$ cat config.mk
export PLATFORM = asap7
export DESIGN_NAME = my_spi_master
export DESIGN_NICKNAME = d
export VERILOG_FILES = /design/src/rtl/my_spi_master.sv
export SDC_FILE = /design/constraint.sdc
export NUM_CORES = 1
export LEC_CHECK = 0
export ABC_AREA = 1
export BUFFER_PORTS_ARGS = -buffer_cell BUFx2_ASAP7_75t_R
export CELL_PAD_IN_SITES_DETAIL_PLACEMENT = 1
export CELL_PAD_IN_SITES_GLOBAL_PLACEMENT = 1
export CORE_UTILIZATION = 40
export CORNER = BC
export DETAILED_ROUTE_END_ITERATION = 8
export PLACE_DENSITY_LB_ADDON = 0.1
export SETUP_SLACK_MARGIN = 2.0
export SKIP_CTS_REPAIR_TIMING = 1
export SYNTH_ARGS = -nofsm -noshare
export SYNTH_HDL_FRONTEND = slang
export SYNTH_SLANG_ARGS = --single-unit
$ cat constraint.sdc
# times in ps, capacitances in fF
create_clock -name theClock -period 390 [get_ports theClock]
set_clock_uncertainty 10 [all_clocks]
set_input_delay 58.5 -clock theClock [delete_from_list [all_inputs] [get_ports theClock]]
set_output_delay 58.5 -clock theClock [all_outputs]
set_load 10 [all_outputs]
$ cat src/rtl/my_spi_master.sv
// SPI initiator for the 32-bit register link: {wr, addr[14:0]} then 16 data bits, MSB first.
// All SPI pins are registered; MISO is assumed already synchronised externally.
module my_spi_master #(
  parameter int unsigned CLK_DIV = 8,
  parameter int unsigned GAP_CYC = 16
) (
  input  logic        theClock,
  input  logic        theReset,
  input  logic        start,
  input  logic        wr,
  input  logic [14:0] addr,
  input  logic [15:0] wdata,
  output logic        busy,
  output logic        done,
  output logic [15:0] rdata,
  output logic        spi_sclk,
  output logic        spi_cs_n,
  output logic        spi_mosi,
  input  logic        spi_miso
);

  typedef enum logic [2:0] {StIdle, StSetup, StHigh, StLow, StHold, StGap} state_e;

  localparam logic [15:0] DivLast  = 16'(CLK_DIV - 1);
  // Hold spans the trailing low half-period after the last rise plus the CS hold time.
  localparam logic [15:0] HoldLast = 16'(2 * CLK_DIV - 1);
  localparam logic [15:0] GapLast  = (GAP_CYC > 1) ? 16'(GAP_CYC - 2) : 16'd0;

  state_e      r_state;
  logic [15:0] r_cnt;
  logic [4:0]  r_bit;
  logic [31:0] r_frame;
  logic [15:0] r_shadow;
  logic [15:0] r_rdata;
  logic        r_busy;
  logic        r_done;
  logic        r_sclk;
  logic        r_cs_n;
  logic        r_mosi;

  always_ff @(posedge theClock or posedge theReset) begin
    if (theReset) begin
      r_state  <= StIdle;
      r_cnt    <= '0;
      r_bit    <= '0;
      r_frame  <= '0;
      r_shadow <= '0;
      r_rdata  <= '0;
      r_busy   <= 1'b0;
      r_done   <= 1'b0;
      r_sclk   <= 1'b0;
      r_cs_n   <= 1'b1;
      r_mosi   <= 1'b0;
    end else begin
      r_done <= 1'b0;
      unique case (r_state)
        StIdle: begin
          if (start) begin
            r_frame  <= {wr, addr, wr ? wdata : 16'h0000};
            r_mosi   <= wr;
            r_cs_n   <= 1'b0;
            r_busy   <= 1'b1;
            r_cnt    <= '0;
            r_bit    <= '0;
            r_shadow <= '0;
            r_state  <= StSetup;
          end
        end
        StSetup: begin
          if (r_cnt == DivLast) begin
            r_sclk  <= 1'b1;
            r_cnt   <= '0;
            r_state <= StHigh;
          end else begin
            r_cnt <= r_cnt + 16'd1;
          end
        end
        StHigh: begin
          if (r_cnt == DivLast) begin
            r_sclk <= 1'b0;
            r_cnt  <= '0;
            if (r_bit == 5'd31) begin
              r_state <= StHold;
            end else begin
              r_mosi  <= r_frame[5'd30 - r_bit];
              r_state <= StLow;
            end
          end else begin
            r_cnt <= r_cnt + 16'd1;
          end
        end
        StLow: begin
          if (r_cnt == DivLast) begin
            // Sample MISO just before the rise of data bits 16..31.
            if (r_bit >= 5'd15) begin
              r_shadow <= {r_shadow[14:0], spi_miso};
            end
            r_sclk  <= 1'b1;
            r_cnt   <= '0;
            r_bit   <= r_bit + 5'd1;
            r_state <= StHigh;
          end else begin
            r_cnt <= r_cnt + 16'd1;
          end
        end
        StHold: begin
          if (r_cnt == HoldLast) begin
            r_cs_n <= 1'b1;
            r_cnt  <= '0;
            if (GAP_CYC <= 1) begin
              r_done  <= 1'b1;
              r_busy  <= 1'b0;
              r_rdata <= r_shadow;
              r_state <= StIdle;
            end else begin
              r_state <= StGap;
            end
          end else begin
            r_cnt <= r_cnt + 16'd1;
          end
        end
        StGap: begin
          // The final gap cycle is spent in idle with done asserted.
          if (r_cnt == GapLast) begin
            r_done  <= 1'b1;
            r_busy  <= 1'b0;
            r_rdata <= r_shadow;
            r_state <= StIdle;
          end else begin
            r_cnt <= r_cnt + 16'd1;
          end
        end
        default: r_state <= StIdle;
      endcase
    end
  end

  assign busy     = r_busy;
  assign done     = r_done;
  assign rdata    = r_rdata;
  assign spi_sclk = r_sclk;
  assign spi_cs_n = r_cs_n;
  assign spi_mosi = r_mosi;

endmodule

==> results of run 1 <==
critical path, stage by stage (launching register included):
cell and delay, ps:
DFFASRHQNx1 60, NOR2x2 20, NAND2x2 14, NOR2x2 11, NAND2x2 14, NOR2x2 13
AO21x1 39, NAND2x2 40, BUFx6f 29, NAND2x1 13, OAI21x1 7
state kept, by name, indices dropped and copies added (netlist names):
signal	cells
r_frame	32
r_cnt	16
r_shadow	16
rdata	16
r_bit	5
r_state	3
busy	1
done	1
spi_cs_n	1
spi_mosi	1
spi_sclk	1
layout make-up:
type / count / area, um2
Multi-Input combinational cell: 363 / 39.34
Inverter: 104 / 4.680
Clock inverter: 6 / 1.050
Tap cell: 104 / 3.033
Timing Repair Buffer: 63 / 4.811
Fill cell: 1325 / 106.8
Tie cell: 93 / 4.068
Sequential cell: 93 / 35.25
Clock buffer: 10 / 1.094
power by group:
part	switching [W]	internal, W	total [W]
clock network	0.000142	0.0000804	0.000222
registers	0	0.000222	0.000222
logic	0.0000183	0.00000688	0.0000252
total	0.000160	0.000310	0.000470
logic make-up after synthesis:
family	Yosys count	synth area share (%)
other	1	0.05354
DFF	93	43.16
AOI/OAI and AO/OA	159	23.20
buffers and inverters	130	8.638
and+or+nand+nor	195	23.18
xor gates and xnor gates	9	1.767
worst paths after layout:
| check | from | end | slack (ps) | depth (start not counted) |
|---|---|---|---|---|
| worst min register to register | spi_cs_n | spi_cs_n | 30 | 1 |
| worst max register to register | r_cnt[0] | r_shadow[14] | 93 | 10 |
| max in group asynchronous | theReset | r_frame[3] | 259 | 3 |
| min in group asynchronous | theReset | r_frame[24] | 29 | 2 |
| worst max-delay path | r_cnt[0] | r_shadow[14] | 93 | 10 |
| worst min-delay path | wdata[12] | r_frame[12] | 7 | 2 |
cells in the mapped netlist:
cell type / count / area [um2]
AND2x2: 11 / 0.9623
AO22x1: 17 / 2.231
BUFx6f: 4 / 0.5832
AOI22x1: 10 / 1.458
OAI21x1: 43 / 5.016
NAND3x2: 1 / 0.2916
INVx3: 1 / 0.07290
OR4x1: 3 / 0.3062
NOR2x1: 50 / 4.374
AO21x1: 43 / 3.762
AO31x2: 2 / 0.4666
NAND3x1: 3 / 0.4811
AND3x1: 19 / 1.662
AND2x4: 1 / 0.1458
OR3x1: 1 / 0.08748
AND4x2: 1 / 0.1166
OR2x2: 1 / 0.08748
BUFx4f: 2 / 0.2333
INVx2: 6 / 0.3499
BUFx3: 8 / 0.6998
DFFASRHQNx1: 93 / 35.25
INVx1: 97 / 4.243
NOR3x1: 8 / 1.283
AOI211x1: 8 / 1.400
OA21x2: 4 / 0.4082
NOR2x2: 4 / 0.5832
OA31x2: 3 / 0.6561
NAND2x2: 7 / 1.021
AND4x1: 7 / 0.7144
OAI22x1: 6 / 0.8748
TIEHIx1: 1 / 0.04374
AOI21x1: 23 / 2.683
NAND2x1: 78 / 6.823
BUFx2: 12 / 0.8748
XOR2x2: 9 / 1.443
through the flow:
stage               setup WS (ps)  area (um2)  cells  total power, W  util, %
global placement            104.0       91.18    820       0.0002551    45.56
finish                      92.55       93.33    836       0.0004698    46.63
CTS                         95.13       93.33    836       0.0004745    46.63
detailed placement          99.52       91.18    820       0.0002552    45.56
global route                79.36       93.33    836       0.0004868    46.63
floorplan                   78.05       85.72    679       0.0002449        -
routing by layer:
layer  vias up  routed length, um  GRT usage, %
M7           -                  0             0
M6           0                  0             0
M5           0                 48         2.070
M4          38                 96         1.949
M3         197                763         14.83
M2        3110                709         19.25
M1        2078                  -             -
cell usage in the layout (no fill, tap or decap), types with 2 or more instances in the layout:
cell type,synthesis,layout
OA21x2,4,4
AOI21x1,23,23
AO31x2,2,2
AOI211x1,8,8
BUFx2,12,56
OAI21x1,43,43
DFFASRHQNx1,93,93
TIEHIx1,1,93
NAND2x2,7,7
NOR2x2,4,4
INVx1,97,96
INVx5,0,2
AND3x1,19,19
NOR3x1,8,8
BUFx4,0,9
BUFx3,8,5
AND4x1,7,7
AO22x1,17,17
XOR2x2,9,9
OA31x2,3,3
INVx2,6,7
AO21x1,43,43
NAND2x1,78,78
INVx4,0,2
AND2x2,11,11
AOI22x1,10,10
NOR2x1,50,50
OR4x1,3,3
BUFx6f,4,2
OAI22x1,6,6
NAND3x1,3,3
==> run_results.csv, run 1 <==
group,metric,value,unit
timing,max_slew_margin,48.87,%
clock_tree,clkSinkCount,93,
timing,worst_pin_slew,163.6,ps
place,post-dp-hpwl,1217,um
route,first_pass_iters,4,
cells_and_area,antenna_cells,0,
route,drt_iter0_markers,97,
timing,fmax,3362,MHz
cells_and_area,drive_gt1_share,17.90,%
cells_and_area,area_growth,14.24,%
setup_path,cp_max_fo,21,
timing,fin_tns_setup,0,ps
job,maxCapViolations,0,
route,routed_wl,1618,um
yosys,synth_cell_types,35,
floorplanning,io_pins,57,
floorplanning,die_area,265.4,um2
timing,post-route-min-period,297.5,ps
setup_path,required,416,ps
place,numPortBuffers,56,
grt,overflow,0,
setup_path,critical_path_arrival,324,ps
setup_path,startpoint_type,"flip-flop",
yosys,seq_area_frac_synth,43.16,%
floorplanning,die_y,16.29,um
route,drc,0,
timing,slew_viol_final,0,
floorplanning,initial_core_util,40.81,%
floorplanning,dieWidth,16.29,um
pwr,power_density,5034,mW/mm2
clock_tree,clockRootBuffer,"BUFx4",
route,routedWlPerCell,1.935,um
timing,holdWs,7.040,ps
pwr,p_leak,48.38,nW
yosys,yosysWarnings,1,
setup_path,crit_type,"flip-flop to flip-flop",
timing,rsz0062_at_grt,"false",
yosys,ys_seq_elements,93,
grt,grt_pass1_wl,2674,um
timing,finalCritPeriodShare,76.27,%
grt,grt_usage,7.769,%
timing,setup_viol,0,
clock_tree,clock_latency,50,ps
yosys,syn_inst,587,
grt,grt_pass1_vias,5347,
clock_tree,clk_pin_slew,23,ps
route,ant_nets,0,
yosys,syn_avg_cell_area,0.1392,um2
cells_and_area,finalNetCount,763,
yosys,netlist_area,81.69,um2
floorplanning,rows,52,
clock_tree,cts_tree,"done",
run_status,status,"finished, final reports clean",
clock_tree,cts_buffers,9,
place,gp_congestion,0.5819,
clock_tree,clk_path_buf_depth,2,
hold_path,hold_class,"input port to flip-flop",
grt,grt_max_degree,47,
clock_tree,cts_max_level,3,
timing,timing_hold_violations_final,0,
floorplanning,core_area,200.2,um2
route,num_vias,5423,
pwr,vdd_drop_max,1.680,mV
route,avgViaCountPerCell,6.487,
setup_path,end_kind,"flip-flop",
(Power assumes the default switching activity.)
==> run 2, diff against run 1 <==
==> constraint.sdc (replaced) <==
# times in ps, capacitances in fF
create_clock -name theClock -period 269 [get_ports theClock]
set_clock_uncertainty 10 [all_clocks]
set_input_delay 40.35 -clock theClock [delete_from_list [all_inputs] [get_ports theClock]]
set_output_delay 40.35 -clock theClock [all_outputs]
set_load 10 [all_outputs]
==> run 2 against run 1 <==
Flip-flop and latch count is the same. Routed wire length grew 6.6%. Largest power group is now clock. Sequential share of layout area shrank 2.0 points. Utilization grew 2.7 points. Cell count grew 8.3%. Critical endpoint is now r_shadow[13].
==> run_results.csv, run 2 (synthesis gave the netlist of run 1 again) <==
group,metric,value,unit
pwr,netSwitchingFraction,32.03,%
route,routed_wl,1725,um
timing,setup_viol,0,
floorplanning,die_area,265.4,um2
place,pre_cts_ws,29.31,ps
timing,fmax,3973,MHz
setup_path,required,295,ps
clock_tree,clkSinkCount,93,
clock_tree,clockRootBuffer,"BUFx4",
cells_and_area,stdcell_count,905,
setup_path,cp_max_fo,31,
grt,grt_pass1_vias,5414,
pwr,comb_power_share,7.5,%
timing,rsz0062_at_grt,"false",
cells_and_area,largest-register,"r_frame",
setup_path,end_kind,"flip-flop",
pwr,p_switching,0.0002312,W
pwr,power_density,7318,mW/mm2
floorplanning,rows,52,
route,first_pass_iters,4,
route,wl_m3,847,um
route,num_vias,5780,
route,wl_m4,113,um
cells_and_area,largest_register_ffs,32,
cells_and_area,layout_common_cells,"BUFx2 (110), INVx1 (96), DFFASRHQNx1 (93), TIEHIx1 (93), NAND2x1 (78)",
timing,slew_viol_final,0,
setup_path,critical_path_arrival,277,ps
grt,grt_usage,7.861,%
grt,overflow,0,
timing,post-route-min-period,251.7,ps
route,avgViaCountPerCell,6.387,
timing,finalCritPeriodShare,93.57,%
grt,grt_max_degree,44,
cells_and_area,antenna_cells,0,
clock_tree,clk_path_buf_depth,2,
pwr,vdd_drop_max,2.436,mV
floorplanning,core_area,200.2,um2
setup_path,startpoint_type,"flip-flop",
route,drt_iter0_markers,99,
clock_tree,cts_buffers,9,
clock_tree,clock_latency,50,ps
timing,fin_ws,17.30,ps
cells_and_area,fin_util,49.28,%
floorplanning,io_pins,57,
pwr,p_leak,52.89,nW
clock_tree,clk_pin_slew,23,ps
floorplanning,die_y,16.29,um
pwr,p_clk_share,47.8,%
timing,worst_pin_slew,88.61,ps
timing,fin_tns_setup,0,ps
timing,max_slew_margin,72.31,%
timing,timing_hold_violations_final,0,
timing,holdWs,2.256,ps
clock_tree,cts_max_level,3,
clock_tree,cts_tree,"done",
run_status,status,"finished, final reports clean",
setup_path,crit_type,"flip-flop to flip-flop",
place,dp_cells,835,
route,wl_m2,719,um
pwr,p_int,0.0004905,W
cells_and_area,layout_commonest_cell,"BUFx2",
place,post-dp-hpwl,1239,um
cells_and_area,finalNetCount,832,
place,numPortBuffers,56,
pwr,p_seq_share,44.6,%
floorplanning,initial_core_util,40.81,%
cells_and_area,drive_gt1_share,24.97,%
place,gp_congestion,0.5800,
route,drc,0,
grt,grt_pass1_wl,2680,um
route,ant_nets,0,
cells_and_area,area_growth,20.74,%
hold_path,hold_class,"input port to flip-flop",
route,routedWlPerCell,1.906,um
floorplanning,dieWidth,16.29,um
job,maxCapViolations,0,
[run 2: cell count changes in the layout (fill, tap and decap cells not counted)]
cell          previous run  this run
BUFx12                   0         2
BUFx2                   56       110
BUFx3                    5        18
BUFx6f                   2         4
BUFx8                    1         0
CKINVDCx5p33             1         0
INVx3                    1         3
INVx4                    2         0
[run 2: power by group through the flow]
stage	Clock (W)	Sequential (W)	Combinational (W)
after floorplan	0	0.000334	0.0000204
after global placement	0	0.000333	0.0000364
after detailed placement	0	0.000333	0.0000366
after CTS	0.000351	0.000322	0.0000367
after global routing	0.000365	0.000322	0.0000577
final	0.000345	0.000322	0.0000543
[run 2: critical path, cell delays in order (launching register included)]
cell,delay [ps]
DFFASRHQNx1,59
NOR2x2,18
NAND2x2,14
NOR2x2,11
NAND2x2,14
NOR2x2,13
AO21x1,24
NAND2x2,10
BUFx6f,28
NAND2x1,14
OAI21x1,7
[run 2: worst paths after layout]
check,start,end,slack (ps),cells past startpoint
max in group asynchronous,theReset,r_cnt[12],168,4
min,wdata[15],r_frame[15],2,3
min in group asynchronous,theReset,rdata[4],3,3
min reg2reg,spi_sclk,spi_sclk,30,1
max,r_cnt[1],r_shadow[13],17,10
max reg2reg,r_cnt[1],r_shadow[13],17,10
[run 2: cell type report]
type / instances / area [um2]
Tap cell: 104 / 3.033
Inverter: 104 / 4.680
Sequential cell: 93 / 35.25
Fill cell: 1413 / 101.5
Tie cell: 93 / 4.068
Multi-Input combinational cell: 363 / 39.34
Clock buffer: 11 / 1.385
Timing Repair Buffer: 132 / 10.18
Clock inverter: 5 / 0.6998
[run 2: metrics by stage]
step / total power [W] / instance area, um2
detailed placement: 0.0003699 / 92.61
global placement: 0.0003696 / 92.61
CTS: 0.0007095 / 94.70
global route: 0.0007453 / 98.63
finish: 0.0007218 / 98.63
floorplan: 0.0003542 / 85.73
[run 2: per-layer routing]
metal	vias up	track usage, %	share of wire, %
M1	2216	-	-
M2	3286	19.21	42
M3	233	15.15	49
M4	45	1.815	6.6
M5	0	2.379	2.6
M6	0	0	0
M7	-	0	0
==> run 3, diff against run 2 <==
--- a/config.mk
+++ b/config.mk
@@ -9,7 +9,7 @@
 export BUFFER_PORTS_ARGS = -buffer_cell BUFx2_ASAP7_75t_R
 export CELL_PAD_IN_SITES_DETAIL_PLACEMENT = 1
 export CELL_PAD_IN_SITES_GLOBAL_PLACEMENT = 1
-export CORE_UTILIZATION = 40
+export CORE_UTILIZATION = 44
 export CORNER = BC
 export DETAILED_ROUTE_END_ITERATION = 8
 export PLACE_DENSITY_LB_ADDON = 0.1
==> constraint.sdc (replaced) <==
# times in ps, capacitances in fF
create_clock -name theClock -period 269 [get_ports theClock]
set_clock_uncertainty 10 [all_clocks]
set_input_delay 26.9 -clock theClock [delete_from_list [all_inputs] [get_ports theClock]]
set_output_delay 26.9 -clock theClock [all_outputs]
set_load 10 [all_outputs]
==> run 3 against run 2 <==
Non-clock buffer count is 34 higher. Setup slack better by 5.7 ps. Flip-flop and latch count stayed put. Highest routed layer unchanged. Fmax is 2.3% higher. Critical endpoint is now r_shadow[4].
==> run_results.csv, run 3 (synthesis gave the netlist of run 1 again) <==
group,metric,value,unit
timing,post-route-min-period,246.0,ps
clock_tree,clock_latency,50,ps
pwr,p_seq_share,45.9,%
hold_path,hold_class,"input port to asynchronous set/reset pin",
timing,fin_ws,23.03,ps
setup_path,cp_max_fo,22,
timing,setup_viol,0,
clock_tree,cts_max_level,3,
setup_path,critical_path_arrival,272,ps
setup_path,end_kind,"flip-flop",
setup_path,timing.rr.end,"r_shadow[4]",
cells_and_area,largest-register,"r_frame",
route,avgViaCountPerCell,6.278,
floorplanning,rows,50,
route,num_vias,5870,
timing,fin_tns_setup,0,ps
timing,worst_pin_slew,148.5,ps
setup_path,cp-endpoint,"r_shadow[4]",
pwr,vdd_drop_max,2.615,mV
cells_and_area,layout_common_cells,"BUFx2 (148), INVx1 (96), DFFASRHQNx1 (93), TIEHIx1 (93), NAND2x1 (78)",
clock_tree,clkSinkCount,93,
clock_tree,cts_buffers,9,
pwr,comb_power_share,8.4,%
pwr,p_clk_share,45.7,%
timing,max_slew_margin,53.60,%
pwr,p_leak,54.77,nW
grt,grt_max_degree,40,
cells_and_area,layout_commonest_cell,"BUFx2",
place,post-dp-hpwl,1252,um
setup_path,rr_startpoint,"r_cnt[0]",
setup_path,rr_worst_depth,10,
floorplanning,die_area,244.1,um2
place,pre_cts_ws,28.21,ps
pwr,power_density,6980,mW/mm2
timing,fmax,4066,MHz
route,drc,0,
cells_and_area,drive_gt1_share,28.02,%
cells_and_area,antenna_cells,0,
floorplanning,core_area,183.0,um2
route,wl_m4,92,um
route,drt_iter0_markers,121,
timing,finalCritPeriodShare,91.44,%
grt,grt_pass1_wl,2741,um
pwr,netSwitchingFraction,29.76,%
grt,grt_usage,8.648,%
timing,rsz0062_at_grt,"false",
timing,slew_viol_final,0,
clock_tree,clk_path_buf_depth,2,
cells_and_area,fillers,1360,
cells_and_area,area_growth,23.20,%
cells_and_area,postLayoutCellArea,100.6,um2
route,routed_wl,1744,um
cells_and_area,finalNetCount,866,
pwr,p_switching,0.0002091,W
setup_path,crit_start,"r_cnt[0]",
route,ant_nets,0,
setup_path,startpoint_type,"flip-flop",
cells_and_area,multi_input_comb_area,39.34,um2
job,maxCapViolations,0,
timing,holdWs,2.647,ps
grt,overflow,0,
pwr,p_int,0.0004933,W
clock_tree,clk_pin_slew,20,ps
grt,grt_pass1_vias,5445,
route,wl_m2,688,um
route,wl_m3,912,um
floorplanning,dieWidth,15.63,um
floorplanning,initial_core_util,44.65,%
cells_and_area,largest_register_ffs,32,
cells_and_area,seq_area,35.25,um2
setup_path,crit_type,"flip-flop to flip-flop",
route,first_pass_iters,3,
setup_path,required,295,ps
clock_tree,clockRootBuffer,"BUFx4",
place,gp_congestion,0.5528,
place,placed_area,92.32,um2
setup_path,r2r_slack,23,ps
place,numPortBuffers,56,
floorplanning,io_pins,57,
floorplanning,die_y,15.63,um
run_status,status,"finished, final reports clean",
timing,timing_hold_violations_final,0,
clock_tree,cts_tree,"done",
route,routedWlPerCell,1.865,um
run 3: changes by cell type in the layout (fill, tap and decap cells not counted):
| cell | before | now |
|---|---|---|
| BUFx2 | 110 | 148 |
| BUFx8 | 0 | 3 |
| BUFx12 | 2 | 0 |
| BUFx3 | 18 | 16 |
| CKINVDCx6p67 | 1 | 0 |
| INVx3 | 3 | 2 |
| INVx5 | 2 | 1 |
run 3: power by group through the flow:
stage | clock network (W) | logic (W) | registers [W]
finish | 0.000321 | 0.0000591 | 0.000323
global placement | 0 | 0.0000370 | 0.000333
global route | 0.000339 | 0.0000630 | 0.000322
detailed placement | 0 | 0.0000370 | 0.000333
floorplan | 0 | 0.0000204 | 0.000334
CTS | 0.000326 | 0.0000371 | 0.000323
run 3: area by class of cell:
cell class | instances | share of cell area [%]
multi-input combinational | 363 | 39.08
clock inverter | 2 | 0.1738
clock buffer | 14 | 1.579
tap | 100 | 2.897
timing repair buffer | 166 | 12.55
tie | 93 | 4.042
sequential | 93 | 35.03
inverter | 104 | 4.650
run 3: critical path, cell delays in order, from the launching register on:
cell and delay [ps]:
DFFASRHQNx1 59, NOR2x2 20, NAND2x2 14, NOR2x2 11, NAND2x2 14, NOR2x2 12
AO21x1 24, NAND2x2 11, BUFx6f 23, NAND2x1 13, OAI21x1 7
run 3: through the flow:
step                power (W)  instances  utilization [%]
floorplan           0.0003542        679                -
detailed placement  0.0003702        829            50.45
CTS                 0.0006856        845            51.42
global route        0.0007245        935            55.00
global placement    0.0003702        829            50.45
finish              0.0007025        935            55.00
run 3: worst min path at each step:
stage | start | slack [ps] | to | depth (start not counted)
floorplan | wdata[0] | 19 | r_frame[0] | 1
CTS | wdata[6] | -25 | r_frame[6] | 2
global route | addr[5] | 0.8 | r_frame[21] | 4
detailed placement | spi_sclk | 28 | spi_sclk | 1
finish | theReset | 3 | rdata[4] | 3
global placement | spi_sclk | 29 | spi_sclk | 1
run 3: routing by layer:
metal  part of all wire, %  global-route usage, %  vias up
M7                       0                      0        -
M1                       -                      -     2284
M4                     5.3                  2.141       52
M6                       0                      0        0
M2                      39                  19.71     3329
M3                      52                  18.06      205
M5                     2.9                  2.210        0
